--- src/rtl/memgame_pkg.sv ---
// Shared types and board geometry for the memory-game turn controller.
package memgame_pkg;

   localparam int NCELLS = 16;
   localparam int IW     = 4;
   localparam int LW     = 4;

   // Encoding is exported on state_o, so the values are fixed explicitly.
   typedef enum logic [2:0] {
      ST_PICK1   = 3'd0,
      ST_PICK2   = 3'd1,
      ST_HOLD    = 3'd2,
      ST_RESOLVE = 3'd3,
      ST_DONE    = 3'd4
   } state_e;

endpackage

--- src/rtl/pair_turn_ctrl_cycle_timer.sv ---
// Loadable down-counter that stops at zero; done_o flags the zero count.
module cycle_timer #(
   parameter int             W       = 4,
   parameter logic [W-1:0]   RST_VAL = '0
) (
   input  logic         clk,
   input  logic         rst,
   input  logic         load_i,
   input  logic [W-1:0] load_val_i,
   input  logic         dec_i,
   output logic         done_o
);

   logic [W-1:0] cnt_q, cnt_d;

   // Load wins over decrement; the count holds once it reaches zero.
   always_comb begin
      cnt_d = cnt_q;
      if (load_i)
         cnt_d = load_val_i;
      else if (dec_i && (cnt_q != '0))
         cnt_d = cnt_q - W'(1);
   end

   // Count register; the reset value lets an idle timer start already armed.
   always_ff @(posedge clk or negedge rst) begin
      if (!rst) cnt_q <= RST_VAL;
      else      cnt_q <= cnt_d;
   end

   assign done_o = (cnt_q == '0);

endmodule

--- src/rtl/pair_turn_ctrl.sv ---
// One turn of the 16-cell memory game: cursor, two picks, hold, resolve,
// player turn, scores and game-over.
module pair_turn_ctrl
   import memgame_pkg::*;
#(
   parameter int NCELLS      = memgame_pkg::NCELLS,
   parameter int IW          = memgame_pkg::IW,
   parameter int LW          = memgame_pkg::LW,
   parameter int HOLD_CYCLES = 25_000_000,
   parameter int TURN_CYCLES = 0
) (
   input  logic          clk,
   input  logic          rst,
   input  logic          move_i,
   input  logic          select_i,
   input  logic [LW-1:0] cur_label_i,
   input  logic          cur_taken_i,
   output logic [IW-1:0] cursor_o,
   output logic [IW-1:0] sel1_o,
   output logic [IW-1:0] sel2_o,
   output logic          reveal_o,
   output logic          hide_o,
   output logic          match_o,
   output logic          player_o,
   output logic [IW-1:0] score0_o,
   output logic [IW-1:0] score1_o,
   output logic          game_over_o,
   output logic [2:0]    state_o
);

   // Timers are loaded with N-1 and act when they read zero, which gives
   // exactly N cycles in the waiting state.
   localparam int HW = (HOLD_CYCLES > 1) ? $clog2(HOLD_CYCLES) : 1;
   localparam int TW = (TURN_CYCLES > 1) ? $clog2(TURN_CYCLES) : 1;
   localparam logic [HW-1:0] HOLD_LD = HW'(HOLD_CYCLES - 1);
   localparam logic [TW-1:0] TURN_LD = TW'((TURN_CYCLES > 0) ? TURN_CYCLES - 1 : 0);
   localparam bit            TO_EN   = (TURN_CYCLES > 0);

   state_e        state_q;
   logic [IW-1:0] cursor_q, sel1_q, sel2_q, score0_q, score1_q, pairs_left_q;
   logic [LW-1:0] label1_q;
   logic          eq_q, player_q, reveal_q, hide_q, match_q, game_over_q;

   logic in_pick, acc1, acc2, accept, timeout;
   logic hold_done, turn_done;

   assign in_pick = (state_q == ST_PICK1) || (state_q == ST_PICK2);
   assign acc1    = (state_q == ST_PICK1) && select_i && !cur_taken_i;
   assign acc2    = (state_q == ST_PICK2) && select_i && !cur_taken_i && (cursor_q != sel1_q);
   assign accept  = acc1 || acc2;
   // An accepted pick on the last idle cycle beats the timeout.
   assign timeout = TO_EN && in_pick && turn_done && !accept;

   cycle_timer #(.W(HW)) u_hold (
      .clk        (clk),
      .rst        (rst),
      .load_i     (acc2),
      .load_val_i (HOLD_LD),
      .dec_i      (state_q == ST_HOLD),
      .done_o     (hold_done)
   );

   // Idle timer restarts on every entry to a pick state (accept, timeout,
   // resolve) and on accepted picks; out of reset it is already armed.
   cycle_timer #(.W(TW), .RST_VAL(TURN_LD)) u_turn (
      .clk        (clk),
      .rst        (rst),
      .load_i     (accept || timeout || (state_q == ST_RESOLVE)),
      .load_val_i (TURN_LD),
      .dec_i      (in_pick),
      .done_o     (turn_done)
   );

   // Turn FSM with its datapath; all pulses are registered and one cycle wide.
   always_ff @(posedge clk or negedge rst) begin
      if (!rst) begin
         state_q      <= ST_PICK1;
         cursor_q     <= '0;
         sel1_q       <= '0;
         sel2_q       <= '0;
         label1_q     <= '0;
         eq_q         <= 1'b0;
         player_q     <= 1'b0;
         score0_q     <= '0;
         score1_q     <= '0;
         pairs_left_q <= IW'(NCELLS / 2);
         reveal_q     <= 1'b0;
         hide_q       <= 1'b0;
         match_q      <= 1'b0;
         game_over_q  <= 1'b0;
      end else begin
         reveal_q <= 1'b0;
         hide_q   <= 1'b0;
         match_q  <= 1'b0;

         // A select in the same cycle swallows the move.
         if (in_pick && move_i && !select_i)
            cursor_q <= cursor_q + IW'(1);

         case (state_q)
            ST_PICK1: begin
               if (acc1) begin
                  sel1_q   <= cursor_q;
                  label1_q <= cur_label_i;
                  reveal_q <= 1'b1;
                  state_q  <= ST_PICK2;
               end else if (timeout) begin
                  player_q <= ~player_q;
               end
            end
            ST_PICK2: begin
               if (acc2) begin
                  sel2_q   <= cursor_q;
                  eq_q     <= (cur_label_i == label1_q);
                  reveal_q <= 1'b1;
                  state_q  <= ST_HOLD;
               end else if (timeout) begin
                  // Only sel1 is face-up; pointing sel2 at it makes hide_o
                  // turn down just that card.
                  sel2_q   <= sel1_q;
                  hide_q   <= 1'b1;
                  player_q <= ~player_q;
                  state_q  <= ST_PICK1;
               end
            end
            ST_HOLD: begin
               if (hold_done) state_q <= ST_RESOLVE;
            end
            ST_RESOLVE: begin
               if (eq_q) begin
                  match_q      <= 1'b1;
                  pairs_left_q <= pairs_left_q - IW'(1);
                  if (player_q) score1_q <= score1_q + IW'(1);
                  else          score0_q <= score0_q + IW'(1);
                  if (pairs_left_q == IW'(1)) begin
                     game_over_q <= 1'b1;
                     state_q     <= ST_DONE;
                  end else begin
                     state_q <= ST_PICK1;
                  end
               end else begin
                  hide_q   <= 1'b1;
                  player_q <= ~player_q;
                  state_q  <= ST_PICK1;
               end
            end
            ST_DONE: state_q <= ST_DONE;
            default: state_q <= ST_PICK1;
         endcase
      end
   end

   assign cursor_o    = cursor_q;
   assign sel1_o      = sel1_q;
   assign sel2_o      = sel2_q;
   assign reveal_o    = reveal_q;
   assign hide_o      = hide_q;
   assign match_o     = match_q;
   assign player_o    = player_q;
   assign score0_o    = score0_q;
   assign score1_o    = score1_q;
   assign game_over_o = game_over_q;
   assign state_o     = state_q;

endmodule

--- config.mk ---
export PLATFORM = ihp-sg13g2
export DESIGN_NAME = pair_turn_ctrl
export DESIGN_NICKNAME = d
export VERILOG_FILES = /design/src/rtl/memgame_pkg.sv /design/src/rtl/pair_turn_ctrl_cycle_timer.sv /design/src/rtl/pair_turn_ctrl.sv
export SDC_FILE = /design/constraint.sdc
export NUM_CORES = 1
export LEC_CHECK = 0
export BUFFER_PORTS_ARGS = -buffer_cell sg13g2_buf_2
export CORE_UTILIZATION = 50
export DETAILED_ROUTE_END_ITERATION = 6
export PLACE_DENSITY = 0.8
export SLEW_MARGIN = 30
export SYNTH_ARGS = -nofsm -noshare
export SYNTH_HDL_FRONTEND = slang
export SYNTH_HIERARCHICAL = 1
export SYNTH_SLANG_ARGS = --single-unit
--- constraint.sdc ---
create_clock -name clk -period 1.35 [get_ports clk]
set_input_delay 0.0675 -clock clk [delete_from_list [all_inputs] [get_ports clk]]
set_output_delay 0.0675 -clock clk [all_outputs]
set_load 0.01 [all_outputs]
== Word level (Yosys, flattened, before mapping) ==
Index checks and enable logic that the tools add are counted.

* Logic and storage cells: 71
* Input bits: 9
* Register bits: 62
* Output and inout port bits: 28

* Equality and inequality tests: 10
* Bitwise gates (word level): 2
* Mux-type cells: 16
* $add $sub $neg: 5
* Reduce and logical (&&, ||, !) cells: 23

{| class="wikitable"
|+ Operators by type and width
! cell !! count
|-
| 2-to-1 mux 25 bit || 2
|-
| logical NOT 25 bit || 1
|-
| nonzero test 25 bit || 1
|-
| subtractor 25 x 1 -> 25 bit (second input constant) || 1
|-
| 2-to-1 mux 3 bit || 5
|-
| one-hot mux 3 bit (5 select lines) || 1
|-
| adder 4 x 1 -> 4 bit (second input constant) || 3
|-
| AND reduction 3 bit || 4
|-
| logical AND 1 bit || 8
|-
| AND reduction 2 bit || 4
|-
| == test 3 x 2 -> 1 bit (second input constant) || 2
|-
| 2-to-1 mux 1 bit || 6
|-
| != test 2 bit (second input constant) || 3
|-
| == test 4 x 1 -> 1 bit (second input constant) || 1
|-
| == test 4 bit || 1
|-
| 2-to-1 mux 4 bit || 1
|-
| != test 4 bit || 1
|-
| subtractor 4 x 1 -> 4 bit (second input constant) || 1
|-
| == test 3 x 1 -> 1 bit (second input constant) || 1
|-
| == test 3 bit (second input constant) || 1
|-
| logical NOT 3 bit || 1
|-
| logical NOT 1 bit || 2
|-
| inverter 1 bit || 2
|-
| one-hot mux 1 bit (2 select lines) || 1
|-
| other kinds (2) || 2
|}

== Depth between registers and ports, before layout ==
Gate-level depths: netlist (run 1).

* Word-level depth: 6
* Mapped depth: 9
* Mapped depth without buffers: 8

== Cells and area by module ==
The synthesis (run 1) kept the hierarchy.

{| class="wikitable"
|+ By module, submodules not included
! module !! area each (um2) !! instances !! cells each !! seq. area each (um2)
|-
| pair_turn_ctrl || 2,884.9 || 1 || 124 || 1,812.6
|-
| cycle_timer || 2,814.0 || 1 || 178 || 1,224.7
|}

== Worst setup path after synthesis (run 1) ==
OpenSTA, ideal clock, no wires.

* Path kind: reg-to-reg
* From: register cursor_q[0] (netlist: cursor_o[0])
* To: register u_hold.cnt_q[8]
* Clock period less this slack: 1,321 ps
* Required time: 1,228 ps
* Setup slack: 29 ps
* Library setup time: 122 ps
* Buffers on the path: 3
* Stages on the path, launching flop included: 9
* Arrival time: 1,200 ps
* Cell sequence: dfrbpq_1 > xnor2_1 > nand4_1 > nand3_1 > buf_4 > inv_1 > buf_1 > buf_1 > mux2_1

* Word-level cells in the longest chain between the ends: 3
* Elaborated cells on any way between the ends: 4
* Those cells by class: 1 x eq/ne; 1 x mux; 2 x reduce/logical

{| class="wikitable"
|+ Ends and longest elaborated chain
! what !! line !! text
|-
| from (decl) || pair_turn_ctrl.sv:40 || <nowiki>logic [IW-1:0] cursor_q, sel1_q, sel2_q, score0_q, score1_q, pairs_left_q;</nowiki>
|-
| from (signal assigned) || pair_turn_ctrl.sv:98 || <nowiki>cursor_q <= cursor_q + IW'(1);</nowiki>
|-
| != test 4 bit * || pair_turn_ctrl.sv:49 || <nowiki>assign acc2 = (state_q == ST_PICK2) && select_i && !cur_taken_i && (cursor_q != sel1_q);</nowiki>
|-
| logical AND 1 bit * || pair_turn_ctrl.sv:49 ||
|-
| net acc2 || pair_turn_ctrl.sv:44 || <nowiki>logic in_pick, acc1, acc2, accept, timeout;</nowiki>
|-
| 2-to-1 mux 25 bit or nonzero test 2 bit (tied branches) || -- ||
|-
| to (signal assigned) || pair_turn_ctrl_cycle_timer.sv:28 || <nowiki>else cnt_q <= cnt_d;</nowiki>
|-
| to (decl) || pair_turn_ctrl_cycle_timer.sv:14 || <nowiki>logic [W-1:0] cnt_q, cnt_d;</nowiki>
|}

The timed path passes the listed nets; every way through them passes the cells marked *.
A chain may end at the register's enable or synchronous reset.

== Final worst setup path (run 1) ==
* From: register u_hold.cnt_q[1]
* To: register u_hold.cnt_q[16]

* Word-level cells in the longest chain between the ends: 3
* Elaborated cells on any way between the ends: 6
* Those cells by class: 1 x add/sub; 2 x mux; 3 x reduce/logical

{| class="wikitable"
|+ Ends and longest elaborated chain
! what !! line !! text
|-
| subtractor 25 x 1 -> 25 bit or nonzero test 25 bit (tied branches) || pair_turn_ctrl_cycle_timer.sv:22, pair_turn_ctrl_cycle_timer.sv:21 ||
|-
| 2-to-1 mux 25 bit or logical AND 1 bit (tied branches) || pair_turn_ctrl_cycle_timer.sv:21 || <nowiki>else if (dec_i && (cnt_q != '0))</nowiki>
|-
| 2-to-1 mux 25 bit or nonzero test 2 bit (tied branches) || -- ||
|}

Parallel ways exist; a longest one is shown, timed or not. The select of a mux whose other input is x is not followed.

==> reports/results.tsv, run 1 <==
stage	metric	value	unit
outcome	run status	finished with violations	
outcome	failing checks	max-fanout violations	
timing	max-fanout violation count	1	
critical_path	R2R Path End	u_hold/cnt_q[16]	
worst_hold_path	worst hold start	select_i	
global_routing	first-pass GRT wire length	15260	um
floorplan	initial core utilization	52.64	%
layout	Fillers	507	
global_routing	Metal3 Use GR	10.03	%
synth	complex-gate fraction of the synthesized area	8.243	%
critical_path	crit path max-delay cell type	dfrbpq_1	
clock_network	Clock Latency Late Sink	0.33	ns
layout	Multi-input gate area	2475	um^2
pwr	combinational power share	23.1	%
layout	Layout Cells excl Fill	423	
critical_path	Worst path top cell family by delay	simple AND/OR/NAND/NOR gates	
layout	post-route design area	6998	um^2
place	Place WS	0.01913	ns
layout	share of cells above drive strength 1	18.68	%
critical_path	Critical Path AT	1.55	ns
timing	Final setup viols	0	
floorplan	Boundary Pins	37	
timing	relative slew slack	85.61	%
timing	RSZ-0062 raised after global routing	true	
floorplan	Taps Inserted	0	
global_routing	vias in the first global route	2463	
worst_hold_path	Hold Crit Endpoint	cursor_o[0]	
routing	drt total wl	9795	um
place	post-DP HPWL	6969	um
synth	post-synthesis simple-gate area fraction	19.20	%
pwr	Tot Pwr	6.861	mW
critical_path	worst-path cell chain	nor4_2 > nand3_1 > buf_2 > nor4_1 > mux2_1 > mux2_1	
routing	First-pass DRT Iterations	4	
critical_path	WP buf/inv	1	
global_routing	GR Util Metal2	17.82	%
timing	Worst Skew	0.004854	ns
global_routing	largest net degree at the start of global routing	17	
floorplan	Core Area	10830	um^2
synth	post-synthesis xor/xnor area fraction	9.169	%
synth	synth unique cells	37	
critical_path	crit end category	flip-flop	
timing	Final Max Tran Viols	0	
critical_path	Critical Path RT	1.56	ns
routing	Metal4 wire length	330	um
critical_path	r2r setup slk	0.01	ns
critical_path	CP Launch Type	flip-flop	
routing	Post-route DRC	0	
routing	post-DR vias/cell	5.965	
critical_path	Reg-to-Reg Start	u_hold/cnt_q[1]	
timing	Fin. Hold Viols	0	
layout	NumNets Final	432	
clock_network	Clock Path Buffers	2	
synth	Cell Area, Synth	5699	um^2
timing	Tmin final	1.337	ns
synth	register area share after synthesis	53.30	%
timing	worst slew pin tran	0.3609	ns
place	Placed Area	6434	um^2
timing	Final Cycle Share	99.06	%
place	port bufs	36	
synth	YS warnings	4	
clock_network	H-tree depth	4	
routing	WL/cell	23.16	um
synth	Mean Syn Cell Area	18.87	um^2
floorplan	Std-Cell Rows	27	
place	Placer Congestion	0.4377	
global_routing	GRT busiest layer	Metal2	
synth	synthesis-stage register bit count	62	
floorplan	die area	20100	um^2
place	DP Cell Count	395	
critical_path	CP most frequent cell	mux2_1	
synth	largest family of logic cells by synthesized area	simple AND/OR/NAND/NOR gates	
global_routing	total grt overflow	0	
clock_network	CTS tree	done	
floorplan	die width	141.8	um
critical_path	biggest cell delay along the critical path	0.22	ns
global_routing	Metal4 Use GR	0.04630	%
clock_network	total clock sinks	62	
pwr	Leak Pwr	289.4	nW
worst_hold_path	Hold Crit Depth	4	
clock_network	clock-pin slew on the worst setup and hold paths	0.03	ns
pwr	Sequential Power Share	56.6	%
pwr	clock power share	20.2	%
critical_path	worst reg2reg path depth	6	
routing	vias after detailed routing	2523	
pwr	pwr dens	980.4	nW/um^2
critical_path	crit path max fanout	8	
global_routing	antenna violations before repair	0	
timing	fin worst setup slack	0.01271	ns
global_routing	GRT Util Overall	6.749	%
worst_hold_path	Hold WC Path Type	in2reg	
floorplan	die height	141.8	um
routing	Routed Antenna Nets	0	
timing	fmax	747.8	MHz
pwr	Switching Fraction	24.47	%
pwr	internal power	5.182	mW
routing	Routed Metal2 length	5508	um
pwr	maximum VDD drop	13.25	mV
layout	n_diodes	0	
layout	Seq. cell area	3045	um^2
clock_network	CTS Root Cell	buf_4	
critical_path	critical path class	reg2reg	
synth	post-synthesis mux area share	6.049	%
routing	Metal3 WL	3957	um
pwr	P_sw	1.679	mW
run	max-cap check violation count	0	
routing	Iter 0 DRT Violations	118	
synth	Post-Synthesis Cells	302	
clock_network	CTS buffer count	17	
layout	synth-to-layout area growth	22.80	%
## power by group through the flow
stage | sequential (mW) | combinational [mW] | clock, mW
floorplan | 3.92 | 0.905 | 0
global placement | 3.86 | 1.48 | 0
detailed placement | 3.89 | 1.54 | 0
CTS | 3.88 | 1.57 | 1.41
global route | 3.96 | 1.75 | 1.50
finish | 3.89 | 1.59 | 1.39
## area by class of cell
cell class / count / area share, %
Sequential cell: 62 / 43.51
Multi-Input combinational cell: 213 / 35.36
Inverter: 12 / 1.115
Timing Repair Buffer: 92 / 11.67
Clock buffer: 17 / 5.600
Tie cell: 25 / 2.593
Clock inverter: 2 / 0.1556
## cell families (layout without fill, tap and decap cells)
group | Yosys count | after routing
flops | 62 | 62
xor+xnor | 36 | 36
buf+inv | 25 | 123
simple gates | 109 | 109
compound gates | 49 | 49
other cells | 2 | 25
mux | 19 | 19
## worst max-delay path by stage
stage,startpoint,endpoint,slack [ns],depth (start not counted)
after global routing,u_hold/cnt_q[1],u_hold/cnt_q[14],-0.03,7
final,u_hold/cnt_q[1],u_hold/cnt_q[16],0.01,6
after floorplan,cursor_o[0],u_hold/cnt_q[8],0.03,8
after global placement,u_hold/cnt_q[13],u_hold/cnt_q[3],0.09,5
after CTS,state_o[1],u_hold/cnt_q[16],0.03,7
after detailed placement,state_o[1],u_hold/cnt_q[16],0.02,7
## cell usage after synthesis, drive strengths merged
| cell type | n | area share [%] |
|---|---|---|
| or2 | 5 | 0.80 |
| nand3b | 1 | 0.22 |
| nor3 | 15 | 2.6 |
| o21ai | 31 | 4.9 |
| and3 | 2 | 0.45 |
| buf | 13 | 2.4 |
| tielo | 1 | 0.13 |
| nand4 | 5 | 0.96 |
| or4 | 7 | 1.8 |
| nand2b | 8 | 1.3 |
| nor2b | 4 | 0.64 |
| a22oi | 4 | 0.76 |
| a21oi | 10 | 1.6 |
| nor2 | 11 | 1.5 |
| or3 | 3 | 0.70 |
| xnor2 | 18 | 4.6 |
| xor2 | 18 | 4.6 |
| and4 | 1 | 0.25 |
| and2 | 2 | 0.32 |
| dfrbpq | 62 | 53 |
| a221oi | 2 | 0.51 |
| nor4 | 18 | 4.0 |
| mux2 | 19 | 6.0 |
| a21o | 2 | 0.45 |
| inv | 12 | 1.4 |
| nand2 | 22 | 2.9 |
| tiehi | 1 | 0.13 |
| nand3 | 5 | 0.80 |
## per-layer routing
layer | vias to the layer above | part of all wire, %
Metal5 | - | 0
Metal4 | 0 | 3.4
Metal3 | 75 | 40
Metal2 | 1111 | 56
Metal1 | 1337 | -
## placed cells by master (no fill, tap or decap), types with 6 or more instances in the layout
cell type / count
dfrbpq_1: 58
nand2b_1: 8
tielo: 8
nor3_1: 10
buf_2: 40
nor4_1: 13
o21ai_1: 31
a21oi_1: 10
xor2_1: 18
or4_1: 6
nand2_1: 21
xnor2_1: 18
tiehi: 17
buf_1: 44
nor2_1: 10
inv_1: 13
mux2_1: 19
buf_8: 17
## stage by stage
step           hold slack (ns)  utilization (%)   TNS, ns
2_1_floorplan           0.1645                -         0
3_3_place_gp            0.2660            59.43         0
3_5_place_dp            0.2714            59.43         0
4_1_cts                0.03052            63.90         0
5_1_grt                0.05859            64.64  -0.08292
6_report               0.06975            64.64         0
## worst register-to-register path, stage delays in order (launching register included)
cell	delay (ns)
dfrbpq_1	0.22
nor4_2	0.21
nand3_1	0.15
buf_2	0.15
nor4_1	0.18
mux2_1	0.21
mux2_1	0.11
## sequential cells by signal, indices dropped and copies added, names as in the netlist
register and count:
u_hold/cnt_q 25, cursor_o 4, label1_q 4, pairs_left_q 4, score0_o 4, score1_o 4
sel1_o 4, sel2_o 4, state_o 3, eq_q 1, game_over_o 1, hide_o 1
match_o 1, player_o 1, reveal_o 1
## what timing repair did
item                                    CTS  global route
setup buffers                             0             4
gates resized for setup                   0             9
hold buffers                              5             0
hold endpoints to repair                  5             0
endpoints found under the setup margin    0            16
Power figures use the tool's default switching activity.
==> inputs of run 2 (changes only) <==
Settings changed: CTS_BUF_LIST set to sg13g2_buf_8.
==> run 2 against run 1 <==
Maximum frequency up 0.85%. Critical path depth unchanged. Non-clock buffer count decreased by 6. Highest routed layer is now Metal5. The flow still finishes with violations (max-fanout violations). Largest cell class unchanged. Utilization down 0.77 points. Design area is 1.2% lower. Routed wire length down 2.9%. Worst hold slack worse by 0.0043 ns. Power about the same. Critical path type unchanged.
==> reports/results.tsv, run 2 (synthesis results as in run 1) <==
stage	metric	value	unit	change
outcome	run status	finished with violations		
outcome	failing checks	max-fanout violations		
routing	First-pass DRT Iterations	4		unchanged
timing	relative slew slack	86.15	%	+0.55 points
clock_network	Clock Path Buffers	2		unchanged
pwr	pwr dens	992.5	nW/um^2	+1.2%
floorplan	die width	141.8	um	unchanged
global_routing	largest net degree at the start of global routing	17		unchanged
critical_path	crit path max fanout	8		unchanged
layout	share of cells above drive strength 1	18.47	%	-0.21 points
timing	fin worst setup slack	0.02395	ns	+0.01124 ns
global_routing	GRT busiest layer	Metal2		
global_routing	total grt overflow	0		unchanged
floorplan	Std-Cell Rows	27		unchanged
clock_network	H-tree depth	4		unchanged
critical_path	crit end category	flip-flop		
routing	post-DR vias/cell	5.993		+0.47%
floorplan	initial core utilization	52.64	%	unchanged
critical_path	critical path class	reg2reg		
routing	Iter 0 DRT Violations	117		-0.85%
critical_path	CP Launch Type	flip-flop		
routing	Post-route DRC	0		unchanged
timing	Final Max Tran Viols	0		unchanged
pwr	Tot Pwr	6.863	mW	about the same
timing	Final Cycle Share	98.23	%	-0.83 points
place	post-DP HPWL	6969	um	unchanged
worst_hold_path	Hold WC Path Type	in2reg		
global_routing	Metal4 Use GR	0.04630	%	unchanged
global_routing	vias in the first global route	2439		-0.97%
critical_path	Critical Path AT	1.43	ns	-0.12 ns
timing	fmax	754.1	MHz	+0.85%
pwr	maximum VDD drop	13.25	mV	about the same
layout	synth-to-layout area growth	21.33	%	
layout	Fillers	520		+2.6%
timing	RSZ-0062 raised after global routing	true		
clock_network	total clock sinks	62		unchanged
run	max-cap check violation count	0		unchanged
clock_network	clock-pin slew on the worst setup and hold paths	0.03	ns	about the same
layout	commonest non-fill, non-tap cell in the layout	dfrbpq_1		
place	Placer Congestion	0.4377		unchanged
timing	Fin. Hold Viols	0		unchanged
clock_network	Clock Latency Late Sink	0.22	ns	-0.11 ns
layout	Top reg by flops	u_hold/cnt_q		
routing	WL/cell	22.81	um	-1.5%
place	port bufs	36		unchanged
routing	drt total wl	9513	um	-2.9%
global_routing	antenna violations before repair	0		unchanged
layout	most frequent cells in the layout	60 x dfrbpq_1, 43 x buf_1, 40 x buf_2		
clock_network	CTS buffer count	17		unchanged
floorplan	Taps Inserted	0		unchanged
floorplan	Core Area	10830	um^2	unchanged
timing	setup tns final	0	ns	unchanged
floorplan	die area	20100	um^2	unchanged
timing	worst slew pin tran	0.3472	ns	-0.01372 ns
clock_network	CTS tree	done		
timing	max-fanout violation count	1		unchanged
timing	Worst Skew	0.004852	ns	-0.000002580 ns
routing	Routed Antenna Nets	0		unchanged
pwr	Leak Pwr	291.9	nW	+0.86%
critical_path	Critical Path RT	1.45	ns	-0.11 ns
place	Place WS	0.01913	ns	unchanged
layout	Layout Utilization	63.87	%	-0.77 points
timing	Final setup viols	0		unchanged
clock_network	CTS Root Cell	buf_8		
timing	Tmin final	1.326	ns	-0.01124 ns
clock_network	cts hold-fix bufs	0		-5
layout	NumNets Final	426		-1.4%
routing	vias after detailed routing	2499		-0.95%
floorplan	die height	141.8	um	unchanged
layout	max reg flops	25		unchanged
global_routing	GR Util Metal2	17.27	%	-0.56 points
floorplan	Boundary Pins	37		unchanged
layout	n_diodes	0		unchanged
global_routing	GRT Util Overall	6.592	%	-0.16 points
global_routing	first-pass GRT wire length	14960	um	-1.9%
global_routing	Metal3 Use GR	9.908	%	-0.12 points
run 2: stage by stage:
step | cell area [um^2] | hold WS (ns) | std cells
after floorplan | 5866 | 0.1645 | 325
after global placement | 6434 | 0.2660 | 395
after detailed placement | 6434 | 0.2714 | 395
after global routing | 6915 | 0.04684 | 417
after CTS | 6846 | 0.05112 | 414
final | 6915 | 0.06548 | 417
run 2: layout make-up:
type / instances / area, um^2 / share of cell area, %
flip-flops and latches: 62 / 3041 / 43.98
multi-input cells: 213 / 2475 / 35.79
repair buffers: 86 / 727.6 / 10.52
clock buffers: 17 / 401.0 / 5.799
tie cells: 25 / 181.4 / 2.624
inverters: 12 / 78.02 / 1.128
clock inverters: 2 / 10.89 / 0.1574
run 2: path summary, 6_finish.rpt:
kind	startpoint	endpoint	slack (ns)	cells past startpoint
worst max-delay path	u_hold/cnt_q[1]	u_hold/cnt_q[16]	0.02	6
max in group asynchronous	rst	pairs_left_q[2]	0.80	3
min in group asynchronous	rst	u_hold/cnt_q[12]	0.09	1
worst min register to register	score1_o[3]	score1_o[3]	0.27	1
worst max register to register	u_hold/cnt_q[1]	u_hold/cnt_q[16]	0.02	6
worst min-delay path	cur_label_i[2]	label1_q[2]	0.07	2
run 2: worst max-delay path: stages (launching register included):
cell	delay (ns)
dfrbpq_1	0.22
nor4_2	0.21
nand3_1	0.14
buf_2	0.14
nor4_1	0.18
mux2_1	0.21
mux2_1	0.11
run 2: metal layers:
metal / up-vias / wire (um)
Metal2: 1097 / 5355
Metal5: - / 9
Metal4: 2 / 265
Metal3: 72 / 3884
Metal1: 1328 / -
run 2: report_power, final:
part           total (mW)  switching [mW]  internal [mW]
Sequential           3.88           0.407           3.48
Clock                1.41           0.491          0.917
Combinational        1.57           0.770          0.802
run 2: repair_timing:
item                       CTS  global route
setup endpoints to repair    0            15
gates resized for setup      0             7
setup buffers                0             3
==> inputs of run 3 (changes only) <==
Settings changed: ABC_AREA set to 1.
==> run 3 against run 2 <==
The flow finishes with violations (max-fanout violations, negative setup slack). Design area rose by 8.2%. Maximum frequency down 14%. Count of clock-buffer cells in the layout unchanged. Critical path depth up 6. Die area grew 1.9%. Via count is 14% higher. Largest power group unchanged.
==> reports/results.tsv, run 3 <==
stage	metric	value	unit	change
clock_network	Clock Path Buffers	2		unchanged
layout	most frequent cells in the layout	61 x dfrbpq_1, 57 x nand2_1, 50 x inv_1, 50 x buf_1, 45 x buf_2		
routing	drt total wl	10810	um	+14%
place	Place WS	-0.1536	ns	-0.1727 ns
synth	register area share after synthesis	51.97	%	-1.3 points
global_routing	largest net degree at the start of global routing	17		unchanged
timing	Worst Skew	0.003481	ns	-0.001371 ns
routing	Routed Antenna Nets	0		unchanged
synth	Cell Area, Synth	5844	um^2	+2.5%
critical_path	crit path max-delay cell type	dfrbpq_2		
routing	Metal4 wire length	410	um	+55%
synth	Mean Syn Cell Area	15.67	um^2	-17%
synth	Synth Flop Type	dfrbpq_1		
layout	synth-to-layout area growth	28.07	%	
clock_network	CTS buffer count	17		unchanged
timing	fmax	644.9	MHz	-14%
floorplan	die height	143.1	um	+0.95%
routing	post-DR vias/cell	5.502		-8.2%
critical_path	worst-path cell chain	nor2_2 > nand4_1 > nor3_2 > nand4_1 > nor3_2 > nand3_1 > nand2_2 > nand2_2 > buf_8 > buf_16 > nor2_2 > a21oi_1		
floorplan	Core Area	11380	um^2	+5.1%
timing	Min Hold Slack	0.04747	ns	-0.01801 ns
place	Placer Congestion	0.4715		+7.7%
floorplan	die area	20480	um^2	+1.9%
pwr	Leak Pwr	299.8	nW	+2.7%
pwr	pwr dens	1058	nW/um^2	+6.6%
synth	YS warnings	4		unchanged
global_routing	vias in the first global route	2859		+17%
global_routing	antenna violations before repair	0		unchanged
place	post-DP HPWL	7547	um	+8.3%
synth	Yosys top cell area share	51.97	%	-1.3 points
routing	Metal3 WL	4125	um	+6.2%
worst_hold_path	Hold WC Path Type	in2reg		
synth	count leader, synth	nand2_1		
timing	relative slew slack	90.44	%	+4.3 points
critical_path	Worst path top cell family by delay	simple AND/OR/NAND/NOR gates		
layout	Multi-input gate area	2547	um^2	+2.9%
critical_path	WP buf/inv	2		+1
clock_network	CTS Root Cell	buf_8		
synth	synthesis-stage register bit count	62		unchanged
floorplan	die width	143.1	um	+0.95%
timing	Tmin final	1.551	ns	+0.2246 ns
clock_network	Clock Latency Late Sink	0.22	ns	about the same
clock_network	cts hold-fix bufs	0		unchanged
global_routing	GRT Util Overall	7.360	%	+0.77 points
outcome	run status	finished with violations		
critical_path	critical path class	reg2reg		
floorplan	Std-Cell Rows	28		+3.7%
timing	fin worst setup slack	-0.2007	ns	-0.2246 ns
critical_path	biggest cell delay along the critical path	0.19	ns	-0.03 ns
critical_path	Critical Path RT	1.45	ns	about the same
synth	Synth area leaders	dfrbpq_1 52%, nand2_1 8.6%, xnor2_1 5.5%		
global_routing	total grt overflow	0		unchanged
routing	vias after detailed routing	2861		+14%
layout	Top reg by flops	u_hold/cnt_q		
timing	Final Max Tran Viols	0		unchanged
timing	worst slew pin tran	0.2396	ns	-0.1076 ns
synth	synth unique cells	28		-24%
timing	Final Cycle Share	114.9	%	+17 points
pwr	maximum VDD drop	17.86	mV	+35%
clock_network	total clock sinks	62		unchanged
clock_network	CTS tree	done		
global_routing	first-pass GRT wire length	16960	um	+13%
critical_path	crit end category	flip-flop		
timing	Fin. Hold Viols	0		unchanged
critical_path	CP Launch Type	flip-flop		
routing	Iter 0 DRT Violations	136		+16%
pwr	Tot Pwr	7.922	mW	+15%
layout	commonest non-fill, non-tap cell in the layout	dfrbpq_1		
floorplan	Taps Inserted	0		unchanged
layout	share of cells above drive strength 1	21.73	%	+3.3 points
critical_path	Reg-to-Reg Start	u_hold/cnt_q[0]		
place	port bufs	36		unchanged
layout	Layout Utilization	65.77	%	+1.9 points
critical_path	Critical Path AT	1.65	ns	+0.22 ns
floorplan	Boundary Pins	37		unchanged
synth	top cell type by total area after synthesis	dfrbpq_1		
routing	Routed Metal2 length	6271	um	+17%
clock_network	clock-pin slew on the worst setup and hold paths	0.03	ns	about the same
layout	NumNets Final	516		+21%
routing	WL/cell	20.78	um	-8.9%
worst_hold_path	worst hold start	select_i		
clock_network	H-tree depth	4		unchanged
timing	RSZ-0062 raised after global routing	true		
critical_path	Critical Path Start	u_hold/cnt_q[0]		
layout	Fillers	536		+3.1%
critical_path	crit path max fanout	8		unchanged
floorplan	initial core utilization	51.36	%	-1.3 points
timing	Final setup viols	27		+27
layout	max reg flops	25		unchanged
timing	max-fanout violation count	1		unchanged
layout	Seq. cell area	3039	um^2	about the same
synth	Post-Synthesis Cells	373		+24%
synth	most common library cells after synthesis	69 x nand2_1, 62 x dfrbpq_1, 38 x inv_1, 32 x nand3_1		
outcome	failing checks	max-fanout violations, negative setup slack		
routing	Post-route DRC	0		unchanged
routing	First-pass DRT Iterations	4		unchanged
run	max-cap check violation count	0		unchanged
layout	n_diodes	0		unchanged
[run 3: changes by cell type after synthesis, sizes merged, moves of 13 or more]
cell,change
mux2,-13
nor2,+21
nand3,+27
nand2,+53
a21oi,+14
inv,+28
nor4,-17
[run 3: repair_timing]
| action | CTS | global route |
|---|---|---|
| gates cloned | 0 | 0 |
| resized for setup | 25 | 20 |
| setup buffers | 18 | 3 |
| endpoints found under the setup margin | 27 | 27 |
| pin swaps | 4 | 5 |
| endpoints found under the hold margin | 0 | 0 |
[run 3: worst paths after layout]
path,slack [ns],end,cells after the start
max in group asynchronous,0.80,sel2_o[2],3
max,-0.20,u_hold/cnt_q[4],12
max reg2reg,-0.20,u_hold/cnt_q[4],12
min,0.05,cursor_o[0],3
min in group asynchronous,0.07,u_hold/cnt_q[18],1
min reg2reg,0.29,game_over_o,1
[run 3: cells by family (layout without fill, tap and decap cells)]
logic type             after synthesis  after routing  synth area share, %
AO/OA/AOI/OAI                       54             54                8.443
XOR/XNOR                            32             32                7.948
buffers and inverters               51            175                5.713
flip-flops                          62             62                51.97
multiplexers                         6              6                1.863
other                                2             25               0.2484
AND/OR/NAND/NOR                    166            166                23.81
[run 3: power by group]
part | total, mW | switching, mW | internal (mW)
Combinational | 2.48 | 1.27 | 1.21
Clock | 1.52 | 0.570 | 0.948
Sequential | 3.93 | 0.384 | 3.54
Total | 7.92 | 2.23 | 5.69
[run 3: layout make-up]
cell class | instances | share of cell area, %
timing repair buffer | 103 | 13.41
clock inverter | 15 | 1.091
clock buffer | 17 | 5.358
sequential | 62 | 40.61
inverter | 40 | 3.079
tie | 25 | 2.424
multi-input combinational | 258 | 34.04
[run 3: through the flow]
step / TNS [ns] / area, um^2 / cells
5_1_grt: -8.170 / 7484 / 520
2_1_floorplan: -7.709 / 6026 / 396
3_3_place_gp: -0.02611 / 6637 / 471
3_5_place_dp: -2.063 / 6637 / 471
6_report: -3.765 / 7484 / 520
4_1_cts: -2.078 / 7365 / 519
[run 3: layer usage]
layer | up-vias | GRT usage [%] | part of all wire (%)
Metal5 | - | 0 | 0
Metal4 | 0 | 0.2965 | 3.8
Metal3 | 77 | 10.67 | 38
Metal2 | 1275 | 19.54 | 58
Metal1 | 1509 | - | -
[run 3: worst reg2reg max path, delay by kind of cell (launching register included)]
kind	cells	stage delay, ns
compound gates	1	0.04
flops	1	0.19
buf+inv	2	0.19
simple gates	9	1.02
